### config.mk
export PLATFORM = asap7
export DESIGN_NAME = crc_frame_serializer
export DESIGN_NICKNAME = d
export VERILOG_FILES = /design/src/rtl/crc_frame_serializer.sv
export SDC_FILE = /design/constraint.sdc
export NUM_CORES = 1
export LEC_CHECK = 0
export ABC_AREA = 1
export BUFFER_PORTS_ARGS = -buffer_cell BUFx2_ASAP7_75t_R
export CAP_MARGIN = 20
export CORE_ASPECT_RATIO = 0.8
export CORE_UTILIZATION = 42
export CORNER = WC
export CTS_CLUSTER_SIZE = 28
export DETAILED_ROUTE_END_ITERATION = 10
export SKIP_LAST_GASP = 1
export SLEW_MARGIN = 20
export SYNTH_ARGS = -nofsm -noshare
export SYNTH_HDL_FRONTEND = slang
export SYNTH_SLANG_ARGS = --single-unit
### constraint.sdc
# times in ps, capacitances in fF
create_clock -name CLK -period 605 [get_ports CLK]
set_clock_uncertainty 5 [all_clocks]
set_input_delay 60.5 -clock CLK [delete_from_list [all_inputs] [get_ports CLK]]
set_output_delay 60.5 -clock CLK [all_outputs]
set_load 5 [all_outputs]
### src/rtl/crc_frame_serializer.sv
// Feeds a frame bit-serially to the CRC-8 generator and collects its serial CRC into a byte.
// Optional SER_MSB_FIRST_EN: serialize each byte MSB first (capture order is unchanged).
//
// state    | meaning
// ---------+---------------------------------------------------------------
// IDLE     | waiting for the first byte of a frame, in_ready high
// SHIFT    | driving frame bits on data_out with active_out high
// WAIT_CRC | frame sent, waiting (bounded) for the generator's valid strobe
// CAPTURE  | shifting the serial CRC bits into crc_out
module crc_frame_serializer #(
    parameter int FRAME_BYTES = 4,
    parameter int CRC_WIDTH   = 8,
    parameter int TIMEOUT     = 15
) (
    input  logic                 CLK,
    input  logic                 RST,
    input  logic [7:0]           in_data,
    input  logic                 in_valid,
    output logic                 in_ready,
    output logic                 data_out,
    output logic                 active_out,
    input  logic                 crc_in,
    input  logic                 crc_valid_in,
    output logic [CRC_WIDTH-1:0] crc_out,
    output logic                 crc_done,
    output logic                 err,
    output logic                 busy
);
    localparam int CAP_W  = $clog2(CRC_WIDTH + 1);
    localparam int WAIT_W = $clog2(TIMEOUT + 1);
    localparam logic [7:0]        LAST_BYTE = 8'(FRAME_BYTES - 1);
    localparam logic [CAP_W-1:0]  LAST_CAP  = CAP_W'(CRC_WIDTH - 1);
    localparam logic [WAIT_W-1:0] LAST_WAIT = WAIT_W'(TIMEOUT - 1);

    typedef enum logic [1:0] {
        IDLE,
        SHIFT,
        WAIT_CRC,
        CAPTURE
    } state_t;

    state_t                state, state_nxt;
    logic [7:0]            shreg, shreg_nxt;
    logic [7:0]            byte_cnt, byte_nxt;
    logic [2:0]            bit_cnt, bit_nxt;
    logic [CAP_W-1:0]      cap_cnt, cap_nxt;
    logic [WAIT_W-1:0]     wait_cnt, wait_nxt;
    logic                  data_nxt;
    logic                  active_nxt;
    logic [CRC_WIDTH-1:0]  crc_nxt;
    logic                  done_nxt;
    logic                  err_nxt;

    logic [2:0] bit_idx;
    logic [2:0] sel_idx;
    logic       load_bit;

    // The byte is held intact; the bit to emit is selected by bit position.
    assign bit_idx = bit_cnt + 3'd1;
`ifdef SER_MSB_FIRST_EN
    assign sel_idx  = 3'd7 - bit_idx;
    assign load_bit = in_data[7];
`else
    assign sel_idx  = bit_idx;
    assign load_bit = in_data[0];
`endif

    assign busy = (state != IDLE);

    always_ff @(posedge CLK or negedge RST) begin
        if (!RST) begin
            state      <= IDLE;
            shreg      <= '0;
            byte_cnt   <= '0;
            bit_cnt    <= '0;
            cap_cnt    <= '0;
            wait_cnt   <= '0;
            data_out   <= 1'b0;
            active_out <= 1'b0;
            crc_out    <= '0;
            crc_done   <= 1'b0;
            err        <= 1'b0;
        end else begin
            state      <= state_nxt;
            shreg      <= shreg_nxt;
            byte_cnt   <= byte_nxt;
            bit_cnt    <= bit_nxt;
            cap_cnt    <= cap_nxt;
            wait_cnt   <= wait_nxt;
            data_out   <= data_nxt;
            active_out <= active_nxt;
            crc_out    <= crc_nxt;
            crc_done   <= done_nxt;
            err        <= err_nxt;
        end
    end

    always_comb begin
        state_nxt  = state;
        shreg_nxt  = shreg;
        byte_nxt   = byte_cnt;
        bit_nxt    = bit_cnt;
        cap_nxt    = cap_cnt;
        wait_nxt   = wait_cnt;
        data_nxt   = data_out;
        active_nxt = active_out;
        crc_nxt    = crc_out;
        done_nxt   = 1'b0;
        err_nxt    = 1'b0;
        in_ready   = 1'b0;

        case (state)
            IDLE: begin
                in_ready   = 1'b1;
                data_nxt   = 1'b0;
                active_nxt = 1'b0;
                if (in_valid) begin
                    shreg_nxt  = in_data;
                    byte_nxt   = 8'd0;
                    bit_nxt    = 3'd0;
                    data_nxt   = load_bit;
                    active_nxt = 1'b1;
                    state_nxt  = SHIFT;
                end
            end

            SHIFT: begin
                active_nxt = 1'b1;
                if (bit_cnt != 3'd7) begin
                    bit_nxt  = bit_idx;
                    data_nxt = shreg[sel_idx];
                end else if (byte_cnt < LAST_BYTE) begin
                    in_ready = 1'b1;
                    if (in_valid) begin
                        // Next byte follows with no gap in the serial stream.
                        shreg_nxt = in_data;
                        byte_nxt  = byte_cnt + 8'd1;
                        bit_nxt   = 3'd0;
                        data_nxt  = load_bit;
                    end else begin
                        active_nxt = 1'b0;
                        data_nxt   = 1'b0;
                        err_nxt    = 1'b1;
                        state_nxt  = IDLE;
                    end
                end else begin
                    active_nxt = 1'b0;
                    data_nxt   = 1'b0;
                    wait_nxt   = '0;
                    state_nxt  = WAIT_CRC;
                end
            end

            WAIT_CRC: begin
                active_nxt = 1'b0;
                data_nxt   = 1'b0;
                if (crc_valid_in) begin
                    crc_nxt[0] = crc_in;
                    cap_nxt    = CAP_W'(1);
                    if (CRC_WIDTH == 1) begin
                        done_nxt  = 1'b1;
                        state_nxt = IDLE;
                    end else begin
                        state_nxt = CAPTURE;
                    end
                end else if (wait_cnt == LAST_WAIT) begin
                    err_nxt   = 1'b1;
                    state_nxt = IDLE;
                end else begin
                    wait_nxt = wait_cnt + 1'b1;
                end
            end

            CAPTURE: begin
                if (crc_valid_in) begin
                    for (int i = 0; i < CRC_WIDTH; i++) begin
                        if (cap_cnt == CAP_W'(i)) crc_nxt[i] = crc_in;
                    end
                    cap_nxt = cap_cnt + 1'b1;
                    if (cap_cnt == LAST_CAP) begin
                        done_nxt  = 1'b1;
                        state_nxt = IDLE;
                    end
                end else begin
                    // Strobe dropped early: keep the partial CRC, flag it.
                    err_nxt   = 1'b1;
                    state_nxt = IDLE;
                end
            end

            default: state_nxt = IDLE;
        endcase
    end

endmodule
### asap7_excerpts/config.mk
# From asap7/config.mk (excerpt)
# A value set with ?= is a default, which the design's own settings replace.
export DONT_USE_CELLS          = *x1p*_ASAP7* *xp*_ASAP7*
export DONT_USE_CELLS          += SDF* ICG*
export PLACE_DENSITY ?= 0.60
export MIN_ROUTING_LAYER       ?= M2
export MIN_CLK_ROUTING_LAYER   ?= M4
export MAX_ROUTING_LAYER       ?= M7
### asap7_excerpts/tech.lef
# From asap7/lef/asap7_tech_1x_201209.lef (excerpt)
LAYER M2
  TYPE ROUTING ;
  DIRECTION HORIZONTAL ;
  WIDTH 0.018 ;
  PITCH 0.045 0.036 ;
END M2
LAYER M3
  TYPE ROUTING ;
  DIRECTION VERTICAL ;
  PITCH 0.036 ;
  WIDTH 0.018 ;
END M3
LAYER M4
  TYPE ROUTING ;
  DIRECTION HORIZONTAL ;
  PITCH 0.048 ;
  WIDTH 0.024 ;
END M4
LAYER M5
  TYPE ROUTING ;
  DIRECTION VERTICAL ;
  PITCH 0.048 ;
  WIDTH 0.024 ;
END M5
LAYER M6
  TYPE ROUTING ;
  DIRECTION HORIZONTAL ;
  PITCH 0.064 ;
  WIDTH 0.032 ;
END M6
LAYER M7
  TYPE ROUTING ;
  DIRECTION VERTICAL ;
  PITCH 0.064 ;
  WIDTH 0.032 ;
  TYPE ROUTING ;
  DIRECTION VERTICAL ;
END M7
# From asap7/lef/asap7sc7p5t_28_R_1x_220121a.lef (excerpt)
SITE asap7sc7p5t
  CLASS CORE ;
  SIZE 0.054 BY 0.270 ;
END asap7sc7p5t
### asap7_excerpts/setRC.tcl
# From asap7/setRC.tcl (excerpt)
# kohm/um and fF/um, for estimates until the routed wires are extracted.
set_layer_rc -layer M2 -resistance 4.62311E-02 -capacitance 1.84542E-01
set_layer_rc -layer M3 -resistance 3.63251E-02 -capacitance 1.53955E-01
set_layer_rc -layer M4 -resistance 2.03083E-02 -capacitance 1.89434E-01
set_layer_rc -layer M5 -resistance 1.93005E-02 -capacitance 1.71593E-01
set_layer_rc -layer M6 -resistance 1.18619E-02 -capacitance 1.76146E-01
set_layer_rc -layer M7 -resistance 1.25311E-02 -capacitance 1.47030E-01
set_wire_rc -signal -resistance 3.23151E-02 -capacitance 1.73323E-01
set_wire_rc -clock -resistance 5.13971E-02 -capacitance 1.44549E-01
### asap7_excerpts/cells.lib
/* Excerpt of the cell library that the flow read, with its values unchanged. Cells: for some kinds
   of gate, the type with the most instances after synthesis of the first run. Some cells of the
   worst setup path after layout of the first run are included. Some of that path's arcs have their
   delay table, in full. Units and nominal conditions, the same in each file, are given once.
   Everything else is left out. */
/* asap7/lib/NLDM/asap7sc7p5t_AO_RVT_SS_nldm_211120.lib.gz */
library (asap7sc7p5t_AO_RVT_SS_nldm_211120) {
  delay_model : table_lookup;
  capacitive_load_unit (1,ff);
  leakage_power_unit : "1pW";
  time_unit : "1ps";
  voltage_unit : "1V";
  input_threshold_pct_fall : 50;
  input_threshold_pct_rise : 50;
  nom_temperature : 100;
  nom_voltage : 0.63;
  output_threshold_pct_fall : 50;
  output_threshold_pct_rise : 50;
  slew_lower_threshold_pct_fall : 10;
  slew_lower_threshold_pct_rise : 10;
  slew_upper_threshold_pct_fall : 90;
  slew_upper_threshold_pct_rise : 90;
  operating_conditions (PVT_0P63V_100C) {
    process : 1;
    temperature : 100;
    voltage : 0.63;
  }
  lu_table_template (delay_template_7x7_x1) {
    variable_1 : input_net_transition;
    variable_2 : total_output_net_capacitance;
  }
  cell (AO21x1_ASAP7_75t_R) {
    area : 0.08748;
    pin (Y) {
      direction : output;
      function : "(A1 * A2) + (B)";
      timing () {
        related_pin : "A1";
        timing_sense : positive_unate;
        timing_type : combinational;
        cell_fall (delay_template_7x7_x1) {
          index_1 ("5, 10, 20, 40, 80, 160, 320");
          index_2 ("0.72, 1.44, 2.88, 5.76, 11.52, 23.04, 46.08");
          values ( \
            "29.6565, 34.2718, 42.2126, 56.7013, 84.7795, 140.547, 251.876", \
            "31.0481, 35.7188, 43.6294, 58.1717, 86.1846, 141.979, 253.294", \
            "33.9511, 38.566, 46.5066, 61.0042, 89.1069, 144.897, 256.216", \
            "39.9389, 44.5827, 52.5318, 67.0777, 95.1715, 150.938, 262.283", \
            "48.8057, 53.6596, 61.813, 76.6121, 104.773, 160.547, 271.89", \
            "60.6474, 65.8104, 74.2481, 89.0821, 117.506, 173.534, 284.867", \
            "76.6073, 82.1976, 91.075, 106.172, 134.459, 190.638, 302.371" \
          );
        }
      }
    }
    pin (A1) {
      direction : input;
      capacitance : 0.514506;
    }
    pin (A2) {
      direction : input;
      capacitance : 0.528252;
    }
    pin (B) {
      direction : input;
      capacitance : 0.529141;
    }
  }
}
/* asap7/lib/NLDM/asap7sc7p5t_INVBUF_RVT_SS_nldm_220122.lib.gz */
library (asap7sc7p5t_INVBUF_RVT_SS_nldm_211120) {
  lu_table_template (delay_template_7x7_x1) {
    variable_1 : input_net_transition;
    variable_2 : total_output_net_capacitance;
  }
  cell (INVx1_ASAP7_75t_R) {
    area : 0.04374;
    leakage_power () {
      value : 707.158;
    }
    pin (Y) {
      direction : output;
      function : "!A";
    }
    pin (A) {
      direction : input;
      capacitance : 0.578766;
    }
  }
  cell (INVx8_ASAP7_75t_R) {
    area : 0.1458;
    pin (Y) {
      direction : output;
      function : "!A";
      timing () {
        related_pin : "A";
        timing_sense : negative_unate;
        timing_type : combinational;
        cell_rise (delay_template_7x7_x1) {
          index_1 ("5, 10, 20, 40, 80, 160, 320");
          index_2 ("5.76, 11.52, 23.04, 46.08, 92.16, 184.32, 368.64");
          values ( \
            "9.52293, 14.3018, 23.706, 42.4572, 79.8826, 154.721, 304.386", \
            "11.2553, 16.0894, 25.5261, 44.2552, 81.6296, 156.46, 306.132", \
            "14.7545, 19.7592, 29.1738, 47.8758, 85.283, 160.142, 309.633", \
            "19.4436, 26.3341, 36.6759, 55.4837, 92.8029, 167.905, 317.213", \
            "25.5832, 35.2043, 49.5075, 70.6011, 107.781, 182.394, 331.601", \
            "33.3801, 46.459, 66.4407, 95.9573, 138.404, 212.901, 361.836", \
            "43.1023, 61.1706, 88.7555, 129.175, 188.115, 273.699, 423.239" \
          );
        }
      }
    }
    pin (A) {
      direction : input;
      capacitance : 4.27389;
    }
  }
}
/* asap7/lib/NLDM/asap7sc7p5t_SEQ_RVT_SS_nldm_220123.lib */
library (asap7sc7p5t_SEQ_RVT_SS_nldm_220123) {
  cell (DFFASRHQNx1_ASAP7_75t_R) {
    area : 0.37908;
    leakage_power () {
      value : 4004.39;
    }
    pin (QN) {
      direction : output;
      function : "IQN";
    }
    pin (CLK) {
      direction : input;
      capacitance : 0.433982;
    }
    pin (D) {
      direction : input;
      capacitance : 0.527811;
    }
    pin (RESETN) {
      direction : input;
      capacitance : 0.704025;
    }
    pin (SETN) {
      direction : input;
      capacitance : 1.02641;
    }
    ff (IQN,IQNN) {
      clear : "!SETN";
      clocked_on : "CLK";
      next_state : "!D";
      preset : "!RESETN";
    }
  }
}
/* asap7/lib/NLDM/asap7sc7p5t_SIMPLE_RVT_SS_nldm_211120.lib.gz */
library (asap7sc7p5t_SIMPLE_RVT_SS_nldm_211120) {
  lu_table_template (delay_template_7x7_x1) {
    variable_1 : input_net_transition;
    variable_2 : total_output_net_capacitance;
  }
  cell (NOR2x1_ASAP7_75t_R) {
    area : 0.08748;
    leakage_power () {
      value : 1352.53;
    }
    pin (Y) {
      direction : output;
      function : "(!A * !B)";
    }
    pin (A) {
      direction : input;
      capacitance : 0.940205;
    }
    pin (B) {
      direction : input;
      capacitance : 0.955654;
    }
  }
  cell (NOR2x2_ASAP7_75t_R) {
    area : 0.1458;
    pin (Y) {
      direction : output;
      function : "(!A * !B)";
      timing () {
        related_pin : "B";
        timing_sense : negative_unate;
        timing_type : combinational;
        cell_fall (delay_template_7x7_x1) {
          index_1 ("5, 10, 20, 40, 80, 160, 320");
          index_2 ("1.44, 2.88, 5.76, 11.52, 23.04, 46.08, 92.16");
          values ( \
            "10.3059, 13.9895, 21.1008, 35.1225, 63.0514, 118.84, 230.519", \
            "12.0117, 15.7406, 22.9417, 36.9486, 64.8714, 120.69, 232.24", \
            "15.6109, 19.4243, 26.5561, 40.7421, 68.6444, 124.404, 235.833", \
            "20.764, 25.9905, 34.0992, 48.1849, 76.2921, 132.044, 243.336", \
            "28.0662, 35.3628, 46.5631, 63.4651, 91.5749, 147.092, 258.34", \
            "38.5984, 48.7032, 64.3616, 87.7314, 122.444, 178.716, 288.761", \
            "54.1154, 67.5355, 89.3344, 121.215, 169.709, 239.811, 352.845" \
          );
        }
      }
    }
    pin (A) {
      direction : input;
      capacitance : 1.81013;
    }
    pin (B) {
      direction : input;
      capacitance : 1.92722;
    }
  }
}
=== Cells and area after synthesis of the first run, for the excerpt's cell types ===
{| class="wikitable"
|+ Cells by type
! library cell !! number !! area of all instances (um^2)
|-
| INVx1 || 42 || 1.837
|-
| DFFASRHQNx1 || 40 || 15.163
|-
| NOR2x1 || 32 || 2.799
|-
| AO21x1 || 22 || 1.925
|-
| INVx8 || 1 || 0.146
|-
| NOR2x2 || 1 || 0.146
|-
| other types (23) || 129 || 14.682
|-
| total || 267 || 36.698
|}

=== Cell delays on the worst setup path of the routed design of the first run ===
Extracted parasitics: loads include the wires, and delays are computed at the effective capacitance, not at the whole load.

* Path kind: reg-to-output
* Clock arrival at the launching flip-flop: 81.1 ps

{| class="wikitable"
|+ Arcs
! library cell !! timing arc !! edge in and out !! wire delay to the input (ps) !! input transition (ps) !! fanout !! load capacitance (fF) !! arc delay (ps)
|-
| DFFASRHQNx1 || CLK to QN || rise to fall || 0.0 || 63.7 || 2 || 4.86 || 136.8
|-
| INVx8 || A to Y || fall to rise || 0.3 || 82.6 || 9 || 9.45 || 31.2
|-
| NOR2x2 || B to Y || rise to fall || 1.6 || 42.6 || 8 || 8.11 || 40.1
|-
| INVx1 || A to Y || fall to rise || 1.5 || 70.1 || 3 || 2.94 || 47.1
|-
| NOR2x1 || A to Y || rise to fall || 0.1 || 58.3 || 3 || 3.07 || 42.9
|-
| AO21x1 || A1 to Y || fall to fall || 0.4 || 46.9 || 1 || 0.59 || 40.6
|-
| BUFx2 || A to Y || fall to fall || 0.0 || 14.5 || 1 || 5.15 || 41.4
|}

* Arrival: 465.9 ps
* Data required time: 539.5 ps
* Setup slack: 73.6 ps

==> flow_summary.toml, run 1 <==
[global_route]
first_pass_grt_wire_length_mm = 1.02
grt_start_max_net_pins = 30
grt_pass1_vias = 2218
combined_global_route_utilization_of_all_metal_layers = 0.0603
globalRoute.totalOverflow = 0

[finish]
final_area_um2 = 42.4
layout.cells.most_common_list = "BUFx2_ASAP7_75t_R, INVx1_ASAP7_75t_R, DFFASRHQNx1_ASAP7_75t_R, TIEHIx1_ASAP7_75t_R, NOR2x1_ASAP7_75t_R"
synthToLayoutAreaGrowth_pct = 15.6
mostFrequentLayoutCell = "BUFx2_ASAP7_75t_R"
n_antenna_cell = 0
layout.filler_cells = 489
drive_above_1_share = 0.226
fin_nets = 357

[cts]
ctsHtreeMaxLevel = 2
cts_resized = 0
clk_path_buf_depth = 2
cts_made_buffers = 5
clk_transition_reported_paths_ps = 64
ctsRootBufferMaster = "BUFx2_ASAP7_75t_R"
clk_latency_worst_skew_pair_ps = 81
cts_num_sinks = 40
cts_tree = "done"

[timing]
fin_crit_sh = 0.878
post-route-worst-setup-slack_ps = 73.6
hold_ws_ps = 0.463
timing.setup.tns_ps = 0
hold_viol = 0
max_slew.worst_pin.slew_ps = 202
setup_viol = 0
setup_repair_after_global_routing_missed_its_margin = "no"
timing_max_transition_violations_final = 0
period_needed_ps = 531
maxSlewHeadroom = 0.370
timing.fmax_mhz = 1880

[outcome]
status = "finished clean"

[setup_path]
timing.critical_path.slowest_stage_cell = "DFFASRHQNx1_ASAP7_75t_R"
regToRegSetupSlack_ps = 117
critPathRequiredTime_ps = 540
crit_path_end_kind = "output pin"
critical_path_maximum_fanout = 9
timing.critical_path.cells = "INVx8 -> NOR2x2 -> INVx1 -> NOR2x1 -> AO21x1 -> BUFx2"
worst_ep_arrival_time_ps = 466
timing_worst_setup_path_type = "register to output pin"
timing.critical_path.slowest_cell_delay_ps = 137
timing.critical_path.from_type = "register"

[place]
dp_hpwl_um = 465
pre_cts_ws_ps = 128
placedInstanceArea_um2 = 41.1
quantity_of_i_o_buffers_inserted_on_ports = 26
place_congestion = 0.556

[yosys]
yosys.area.top_type = "DFFASRHQNx1_ASAP7_75t_R"
synthDistinctLibCells = 29
fraction_of_the_yosys_area_taken_by_sequential_cells = 0.413
synth_warnings = 1
syn-cell-area_um2 = 36.7
synth.top_cells.by_area = "DFFASRHQNx1_ASAP7_75t_R, NOR2x1_ASAP7_75t_R, NAND2x1_ASAP7_75t_R, OAI21x1_ASAP7_75t_R, AO21x1_ASAP7_75t_R"
yosysTopAreaCellShare = 0.413
postSynthAreaPerCell_um2 = 0.137
synth-seq-cells = 40
postSynthCellCount = 267

[die]
std_cell_core_area_um2 = 84.4
initial_core_util = 0.435
die_area_um2 = 129
placement_rows = 30
die_h_um = 10.4
boundaryPins = 27
die_width_um = 12.5

[routing]
remaining_drc_errors = 0
drt_iter0_markers = 92
detail_route_antenna_nets = 0
detailroute.via_count = 2441
via_per_inst = 6.03
detail_route.wl_per_cell_um = 1.49
finalWirelength_um = 603
dr.pass1.iters = 3

[flow_run]
max_cap_violations = 0

[power_and_ir_drop]
leak_nw = 383
total_power_w = 0.000296
ir_drop_uv = 3180
power_per_cell_area_nw_per_um2 = 6980

[hold_path]
hp-class = "primary input to async pin"
repair_timing:
item / 4_1_cts / 5_1_grt
setup buffers: 0 / 0
hold endpoints to repair: 1 / 7
hold buffers: 1 / 7
final timing paths:
| kind | end | depth (start not counted) | startpoint |
|---|---|---|---|
| setup reg to reg | shreg[3]$_DFFE_PN0P_ | 7 | bit_cnt[0]$_DFFE_PN0P_ |
| min in group CLK | cap_cnt[0]$_DFFE_PN0P_ | 3 | crc_valid_in |
| max in group asynchronous | state[0]$_DFFE_PN0P_ | 2 | RST |
| setup / recovery | in_ready | 6 | state[1]$_DFFE_PN0P_ |
| hold / removal | crc_out[3]$_DFFE_PN0P_ | 1 | RST |
| hold reg to reg | byte_cnt[3]$_DFFE_PN0P_ | 1 | byte_cnt[3]$_DFFE_PN0P_ |
logic make-up (layout without fill, tap and decap cells):
| logic type | count (synthesis) | after routing | synth area share |
|---|---|---|---|
| AO/OA/AOI/OAI | 70 | 70 | 0.205 |
| XOR/XNOR | 1 | 1 | 0.00437 |
| buffers and inverters | 52 | 91 | 0.0914 |
| flip-flops | 40 | 40 | 0.413 |
| other | 1 | 40 | 0.00119 |
| AND/OR/NAND/NOR | 103 | 103 | 0.285 |
stage by stage:
step / util / instances
floorplan: - / 306
global placement: 0.487 / 389
detailed placement: 0.487 / 389
CTS: 0.497 / 398
global route: 0.503 / 405
finish: 0.503 / 405
metal layers:
metal	global-route usage	vias to the layer above	wire length, µm
M7	0	-	0
M6	0	0	0
M5	0.0134	0	14
M4	0.0202	17	53
M3	0.109	110	273
M2	0.155	1347	260
M1	-	967	-
synthesized netlist by cell type, drive strengths merged:
| cell | count |
|---|---|
| OA21 | 5 |
| OA211 | 1 |
| BUF | 8 |
| TIEHI | 1 |
| DFFASRHQN | 40 |
| OAI21 | 19 |
| INV | 44 |
| OAI22 | 1 |
| XNOR2 | 1 |
| AND3 | 8 |
| AO21 | 25 |
| NOR2 | 33 |
| AOI21 | 13 |
| NAND2 | 39 |
| AO32 | 3 |
| OR3 | 5 |
| AO22 | 2 |
| AND4 | 1 |
| AND2 | 7 |
| AOI211 | 1 |
| NAND3 | 10 |
report_power, final:
part	total [W]	internal, W	switching (W)
clock network	0.0000347	0.0000134	0.0000212
logic	0.000164	0.0000635	0.000101
registers	0.0000971	0.0000800	0.0000170
cell type report:
class                   count  area [µm²]  area share
clock buffers               6       0.569      0.0134
clock inverters             2       0.160     0.00378
inverters                  44        2.04      0.0481
multi-input cells         174        18.1       0.427
flip-flops and latches     40        15.2       0.357
well taps                  60        1.75      0.0412
tie cells                  40        1.75      0.0412
repair buffers             39        2.86      0.0674
critical path: cells and delay by family, from the launching register on:
kind                   cells  cell delay [ps]
AND/OR/NAND/NOR            2               83
buffers and inverters      3              120
AO/OA/AOI/OAI              1               41
flip-flops                 1              137
flip-flops by register name, summed over array words and instances (netlist names):
name and flops:
data_out 1, bit_cnt 3, err 1, state 2, shreg 7, active_out 1
cap_cnt 4, crc_done 1, byte_cnt 8, crc_out 8, wait_cnt 4
Power figures use the tool's default switching activity.
==> run 2: changes to the inputs <==
--- a/config.mk
+++ b/config.mk
@@ -13,6 +13,7 @@
 export CORNER = WC
 export CTS_CLUSTER_SIZE = 28
 export DETAILED_ROUTE_END_ITERATION = 10
+export PLACE_DENSITY = 0.7
 export SKIP_LAST_GASP = 1
 export SLEW_MARGIN = 20
 export SYNTH_ARGS = -nofsm -noshare
==> constraint.sdc (replaced) <==
# times in ps, capacitances in fF
create_clock -name CLK -period 605 [get_ports CLK]
set_clock_uncertainty 5 [all_clocks]
set_input_delay 121 -clock CLK [delete_from_list [all_inputs] [get_ports CLK]]
set_output_delay 121 -clock CLK [all_outputs]
set_load 5 [all_outputs]
==> flow_summary.toml, run 2 (synthesis results as in run 1) <==
[global_route]
grt_pass1_vias = 2258
combined_global_route_utilization_of_all_metal_layers = 0.0600
first_pass_grt_wire_length_mm = 1.01
globalRoute.totalOverflow = 0
grt_start_max_net_pins = 26

[routing]
detailroute.via_count = 2375
detail_route_antenna_nets = 0
detail_route.wl_per_cell_um = 1.51
finalWirelength_um = 596
drt_iter0_markers = 86
dr.pass1.iters = 3
remaining_drc_errors = 0
via_per_inst = 6.00

[cts]
clk_path_buf_depth = 2
cts_resized = 0
cts_num_sinks = 40
ctsHtreeMaxLevel = 2
cts_setup_buffers = 0
clk_transition_reported_paths_ps = 56
post_cts_hold_buffer_count = 0
cts_tree = "done"
clk_latency_worst_skew_pair_ps = 81
cts_made_buffers = 5
ctsRootBufferMaster = "BUFx2_ASAP7_75t_R"

[finish]
synthToLayoutAreaGrowth_pct = 14.0
reg.largest.list = "byte_cnt: 8 flops, crc_out: 8 flops, shreg: 7 flops"
utilization = 0.496
final_area_um2 = 41.8
mostFrequentLayoutCell = "INVx1_ASAP7_75t_R"
n_antenna_cell = 0
fin_nets = 348
layout.cells.most_common_list = "INVx1_ASAP7_75t_R, DFFASRHQNx1_ASAP7_75t_R, TIEHIx1_ASAP7_75t_R, BUFx2_ASAP7_75t_R, NOR2x1_ASAP7_75t_R"
drive_above_1_share = 0.205

[power_and_ir_drop]
total_power_w = 0.000298
leak_nw = 376
ir_drop_uv = 2980
power_per_cell_area_nw_per_um2 = 7120

[timing]
maxSlewHeadroom = 0.563
timing.setup.tns_ps = 0
period_needed_ps = 581
hold_ws_ps = 44.1
max_slew.worst_pin.slew_ps = 140
timing_max_transition_violations_final = 0
setup_repair_after_global_routing_missed_its_margin = "no"
fin_crit_sh = 0.961
hold_viol = 0
setup_viol = 0
timing.fmax_mhz = 1720

[die]
std_cell_core_area_um2 = 84.4
die_width_um = 12.5
placement_rows = 30
die_area_um2 = 129
initial_core_util = 0.435
die_h_um = 10.4
boundaryPins = 27

[setup_path]
crit_path_end_kind = "output pin"
worst_ep_arrival_time_ps = 455
critPathRequiredTime_ps = 479
timing_worst_setup_path_type = "register to output pin"
crit-reg2reg-capture = "shreg[6]$_DFFE_PN0P_"
crit_path_start = "state[1]$_DFFE_PN0P_"
regToRegSetupSlack_ps = 102
critical_path_maximum_fanout = 9
worst_r2r_path_cells = 7
timing.critical_path.from_type = "register"
reg2reg_from = "bit_cnt[1]$_DFFE_PN0P_"

[place]
quantity_of_i_o_buffers_inserted_on_ports = 26
place_congestion = 0.589
placedInstanceArea_um2 = 41.1
dp_hpwl_um = 469

[flow_run]
max_cap_violations = 0

[outcome]
status = "finished clean"

[hold_path]
hp-class = "primary input to async pin"
[run 2: worst max-delay path by stage]
stage,endpoint,slack [ps]
4_1_cts,in_ready,22
3_3_place_gp,shreg[2]$_DFFE_PN0P_,129
2_1_floorplan,in_ready,159
5_1_grt,in_ready,5
6_report,in_ready,24
3_5_place_dp,shreg[1]$_DFFE_PN0P_,117
[run 2: per-layer routing]
metal	wire length (µm)	global-route usage	share of wire
M2	248	0.150	0.42
M3	283	0.111	0.47
M4	45	0.0170	0.076
M5	18	0.0179	0.030
M6	0	0	0
M7	0	0	0
[run 2: per-stage QoR]
stage,instances,setup slack (ps)
4_1_cts,396,21.9
6_report,396,23.7
5_1_grt,396,4.85
3_3_place_gp,388,129
3_5_place_dp,388,117
2_1_floorplan,306,159
[run 2: where the power goes]
group	internal, W	switching, W	total [W]
Combinational	0.0000629	0.000102	0.000165
Sequential	0.0000800	0.0000171	0.0000972
Clock	0.0000159	0.0000198	0.0000357
[run 2: final cells by class]
type	count	area (µm²)
inverter	44	2.04
multi-input combinational	174	18.1
fill	463	42.6
clock buffer	7	0.714
tap	60	1.75
sequential	40	15.2
timing repair buffer	30	2.22
clock inverter	1	0.0729
tie	40	1.75
[run 2: critical path, stage by stage (launching register included)]
cell	delay, ps
DFFASRHQNx1_ASAP7_75t_R	135
INVx8_ASAP7_75t_R	31
NOR2x2_ASAP7_75t_R	40
INVx1_ASAP7_75t_R	45
NOR2x1_ASAP7_75t_R	40
AO21x1_ASAP7_75t_R	39
BUFx2_ASAP7_75t_R	41
==> run 3: changes to the inputs <==
--- a/config.mk
+++ b/config.mk
@@ -5,7 +5,6 @@
 export SDC_FILE = /design/constraint.sdc
 export NUM_CORES = 1
 export LEC_CHECK = 0
-export ABC_AREA = 1
 export BUFFER_PORTS_ARGS = -buffer_cell BUFx2_ASAP7_75t_R
 export CAP_MARGIN = 20
 export CORE_ASPECT_RATIO = 0.8
@@ -13,6 +12,7 @@
 export CORNER = WC
 export CTS_CLUSTER_SIZE = 28
 export DETAILED_ROUTE_END_ITERATION = 10
+export GPL_ROUTABILITY_DRIVEN = 1
 export PLACE_DENSITY = 0.7
 export SKIP_LAST_GASP = 1
 export SLEW_MARGIN = 20
==> flow_summary.toml, run 3 <==
[die]
die_area_um2 = 114
die_width_um = 11.7
std_cell_core_area_um2 = 73.1
placement_rows = 28
initial_core_util = 0.433
die_h_um = 9.76
boundaryPins = 27

[finish]
layout.cells.most_common_list = "DFFASRHQNx1_ASAP7_75t_R, TIEHIx1_ASAP7_75t_R, BUFx2_ASAP7_75t_R, INVx1_ASAP7_75t_R, AO21x1_ASAP7_75t_R"
synthToLayoutAreaGrowth_pct = 18.0
n_antenna_cell = 0
reg.largest.list = "byte_cnt: 8 flops, crc_out: 8 flops, shreg: 7 flops"
fin_nets = 303
drive_above_1_share = 0.265
final_non_filler_cells = 347
final_area_um2 = 37.3

[setup_path]
reg2reg_from = "state[0]$_DFFE_PN0P_"
critPathRequiredTime_ps = 479
worst_ep_arrival_time_ps = 451
regToRegSetupSlack_ps = 109
crit_path_end_kind = "output pin"
timing.critical_path.from_type = "register"
critical_path_maximum_fanout = 5
crit-reg2reg-capture = "wait_cnt[3]$_DFFE_PN0P_"
worst_r2r_path_cells = 5
timing_worst_setup_path_type = "register to output pin"

[global_route]
globalRoute.totalOverflow = 0
grt_pass1_vias = 1978
m4_usage = 0.0191
grt-busiest-layer = "M2"
grt_start_max_net_pins = 19
grt_use_m3 = 0.105
first_pass_grt_wire_length_um = 931
combined_global_route_utilization_of_all_metal_layers = 0.0626
grt.m2_usage = 0.165

[yosys]
postSynthAreaPerCell_um2 = 0.142
synth.cells.most_frequent = "DFFASRHQNx1_ASAP7_75t_R, INVx1_ASAP7_75t_R, AO21x1_ASAP7_75t_R"
yosys.cell_count.top_type = "DFFASRHQNx1_ASAP7_75t_R"
synth.top_cells.by_area = "DFFASRHQNx1_ASAP7_75t_R, AO21x1_ASAP7_75t_R, OA21x2_ASAP7_75t_R, NOR2x1_ASAP7_75t_R, INVx1_ASAP7_75t_R"
ys.flop_type = "DFFASRHQNx1_ASAP7_75t_R"
postSynthCellCount = 223
synth-seq-cells = 40
synth_warnings = 1
fraction_of_the_yosys_area_taken_by_sequential_cells = 0.479
synthDistinctLibCells = 31
syn-cell-area_um2 = 31.7
asyncSetResetFlopFracSynth = 1.00
yosysTopAreaCellShare = 0.479
yosys.area.top_type = "DFFASRHQNx1_ASAP7_75t_R"

[cts]
cts_made_buffers = 5
ctsRootBufferMaster = "BUFx2_ASAP7_75t_R"
clk_latency_worst_skew_pair_ps = 82
cts_resized = 0
clk_path_buf_depth = 2
clk_transition_reported_paths_ps = 58
cts_num_sinks = 40
cts_tree = "done"
post_cts_hold_buffer_count = 0
cts_setup_buffers = 0
ctsHtreeMaxLevel = 2

[timing]
period_needed_ps = 577
fin_crit_sh = 0.953
hold_viol = 0
timing.setup.tns_ps = 0
setup_repair_after_global_routing_missed_its_margin = "no"
max_slew.worst_pin.slew_ps = 180
maxSlewHeadroom = 0.437
timing.fmax_mhz = 1730
post-route-worst-setup-slack_ps = 28.4
setup_viol = 0
timing_max_transition_violations_final = 0

[routing]
drt_iter0_markers = 61
detail_route_antenna_nets = 0
via_per_inst = 6.46
remaining_drc_errors = 0
detailroute.via_count = 2240
dr.pass1.iters = 4
detail_route.wl_per_cell_um = 1.64
finalWirelength_um = 570

[power_and_ir_drop]
leak_nw = 333
power_per_cell_area_nw_per_um2 = 8140
power.share.clock = 0.109
proportion_of_total_power_due_to_net_switching = 0.419
ir_drop_uv = 2270
total_power_w = 0.000304
comb_power_share = 0.510
cellInternalPower_w = 0.000176
power_frac_seq = 0.381
net-switching-power_w = 0.000127

[place]
dp_hpwl_um = 438
place_congestion = 0.565
quantity_of_i_o_buffers_inserted_on_ports = 26
pre_cts_ws_ps = 126
placedInstanceArea_um2 = 36.6
placedCellCount = 339

[flow_run]
max_cap_violations = 0

[hold_path]
hp-class = "primary input to async pin"

[outcome]
status = "finished clean"
## run 3: cell count changes in the layout (fill, tap and decap cells not counted), sizes merged, moves of 4 or more
cell and delta:
NAND3 -10, NAND2 -28, INV -13, AND4 +5, AND3 +4, OA21 +13, OAI21 -14, OR4 +4
AOI21 -6, NOR2 -16
## run 3: layout make-up
type                    count  area (µm²)
clock buffers               6       0.539
clock inverters             2       0.175
fillers                   401        35.7
inverters                  30        1.31
multi-input cells         142        14.3
flip-flops and latches     40        15.2
well taps                  56        1.63
tie cells                  40        1.75
repair buffers             31        2.46
## run 3: worst max-delay path: stages, from the launching register on
cell	delay, ps
DFFASRHQNx1_ASAP7_75t_R	115
AND4x2_ASAP7_75t_R	68
AND2x2_ASAP7_75t_R	36
INVx1_ASAP7_75t_R	13
OR4x1_ASAP7_75t_R	69
NAND2x1_ASAP7_75t_R	22
BUFx2_ASAP7_75t_R	47
## run 3: per-stage QoR
step,utilization,hold slack [ps]
global route,0.511,21.7
finish,0.511,27.7
global placement,0.496,80.0
floorplan,-,76.4
detailed placement,0.501,80.4
CTS,0.511,25.0
## run 3: per-layer routing
layer | wire length [µm] | vias up
M6 | 0 | 0
M5 | 17 | 0
M1 | - | 858
M7 | 0 | -
M4 | 72 | 22
M2 | 230 | 1206
M3 | 249 | 154
## run 3: logic make-up (layout without fill, tap and decap cells)
group                  Yosys count  count (layout)  synth area share
XOR/XNOR                         2               2            0.0101
flip-flops                      40              40             0.479
other                            1              40           0.00138
AND/OR/NAND/NOR                 75              75             0.221
buffers and inverters           40              69            0.0677
AO/OA/AOI/OAI                   65              65             0.221
## run 3: worst max path at each step
stage / startpoint / endpoint / slack [ps]
floorplan: byte_cnt[3]$_DFFE_PN0P_ / in_ready / 159
global placement: byte_cnt[3]$_DFFE_PN0P_ / in_ready / 130
detailed placement: state[0]$_DFFE_PN0P_ / wait_cnt[3]$_DFFE_PN0P_ / 126
CTS: byte_cnt[3]$_DFFE_PN0P_ / in_ready / 25
global route: byte_cnt[3]$_DFFE_PN0P_ / in_ready / 6
finish: byte_cnt[3]$_DFFE_PN0P_ / in_ready / 28
## run 3: power by group through the flow
stage | registers [W] | clock network [W] | logic [W]
floorplan | 0.000110 | 0 | 0.000140
global placement | 0.000117 | 0 | 0.000154
detailed placement | 0.000118 | 0 | 0.000155
CTS | 0.000116 | 0.0000338 | 0.000156
global route | 0.000118 | 0.0000354 | 0.000164
finish | 0.000116 | 0.0000331 | 0.000155
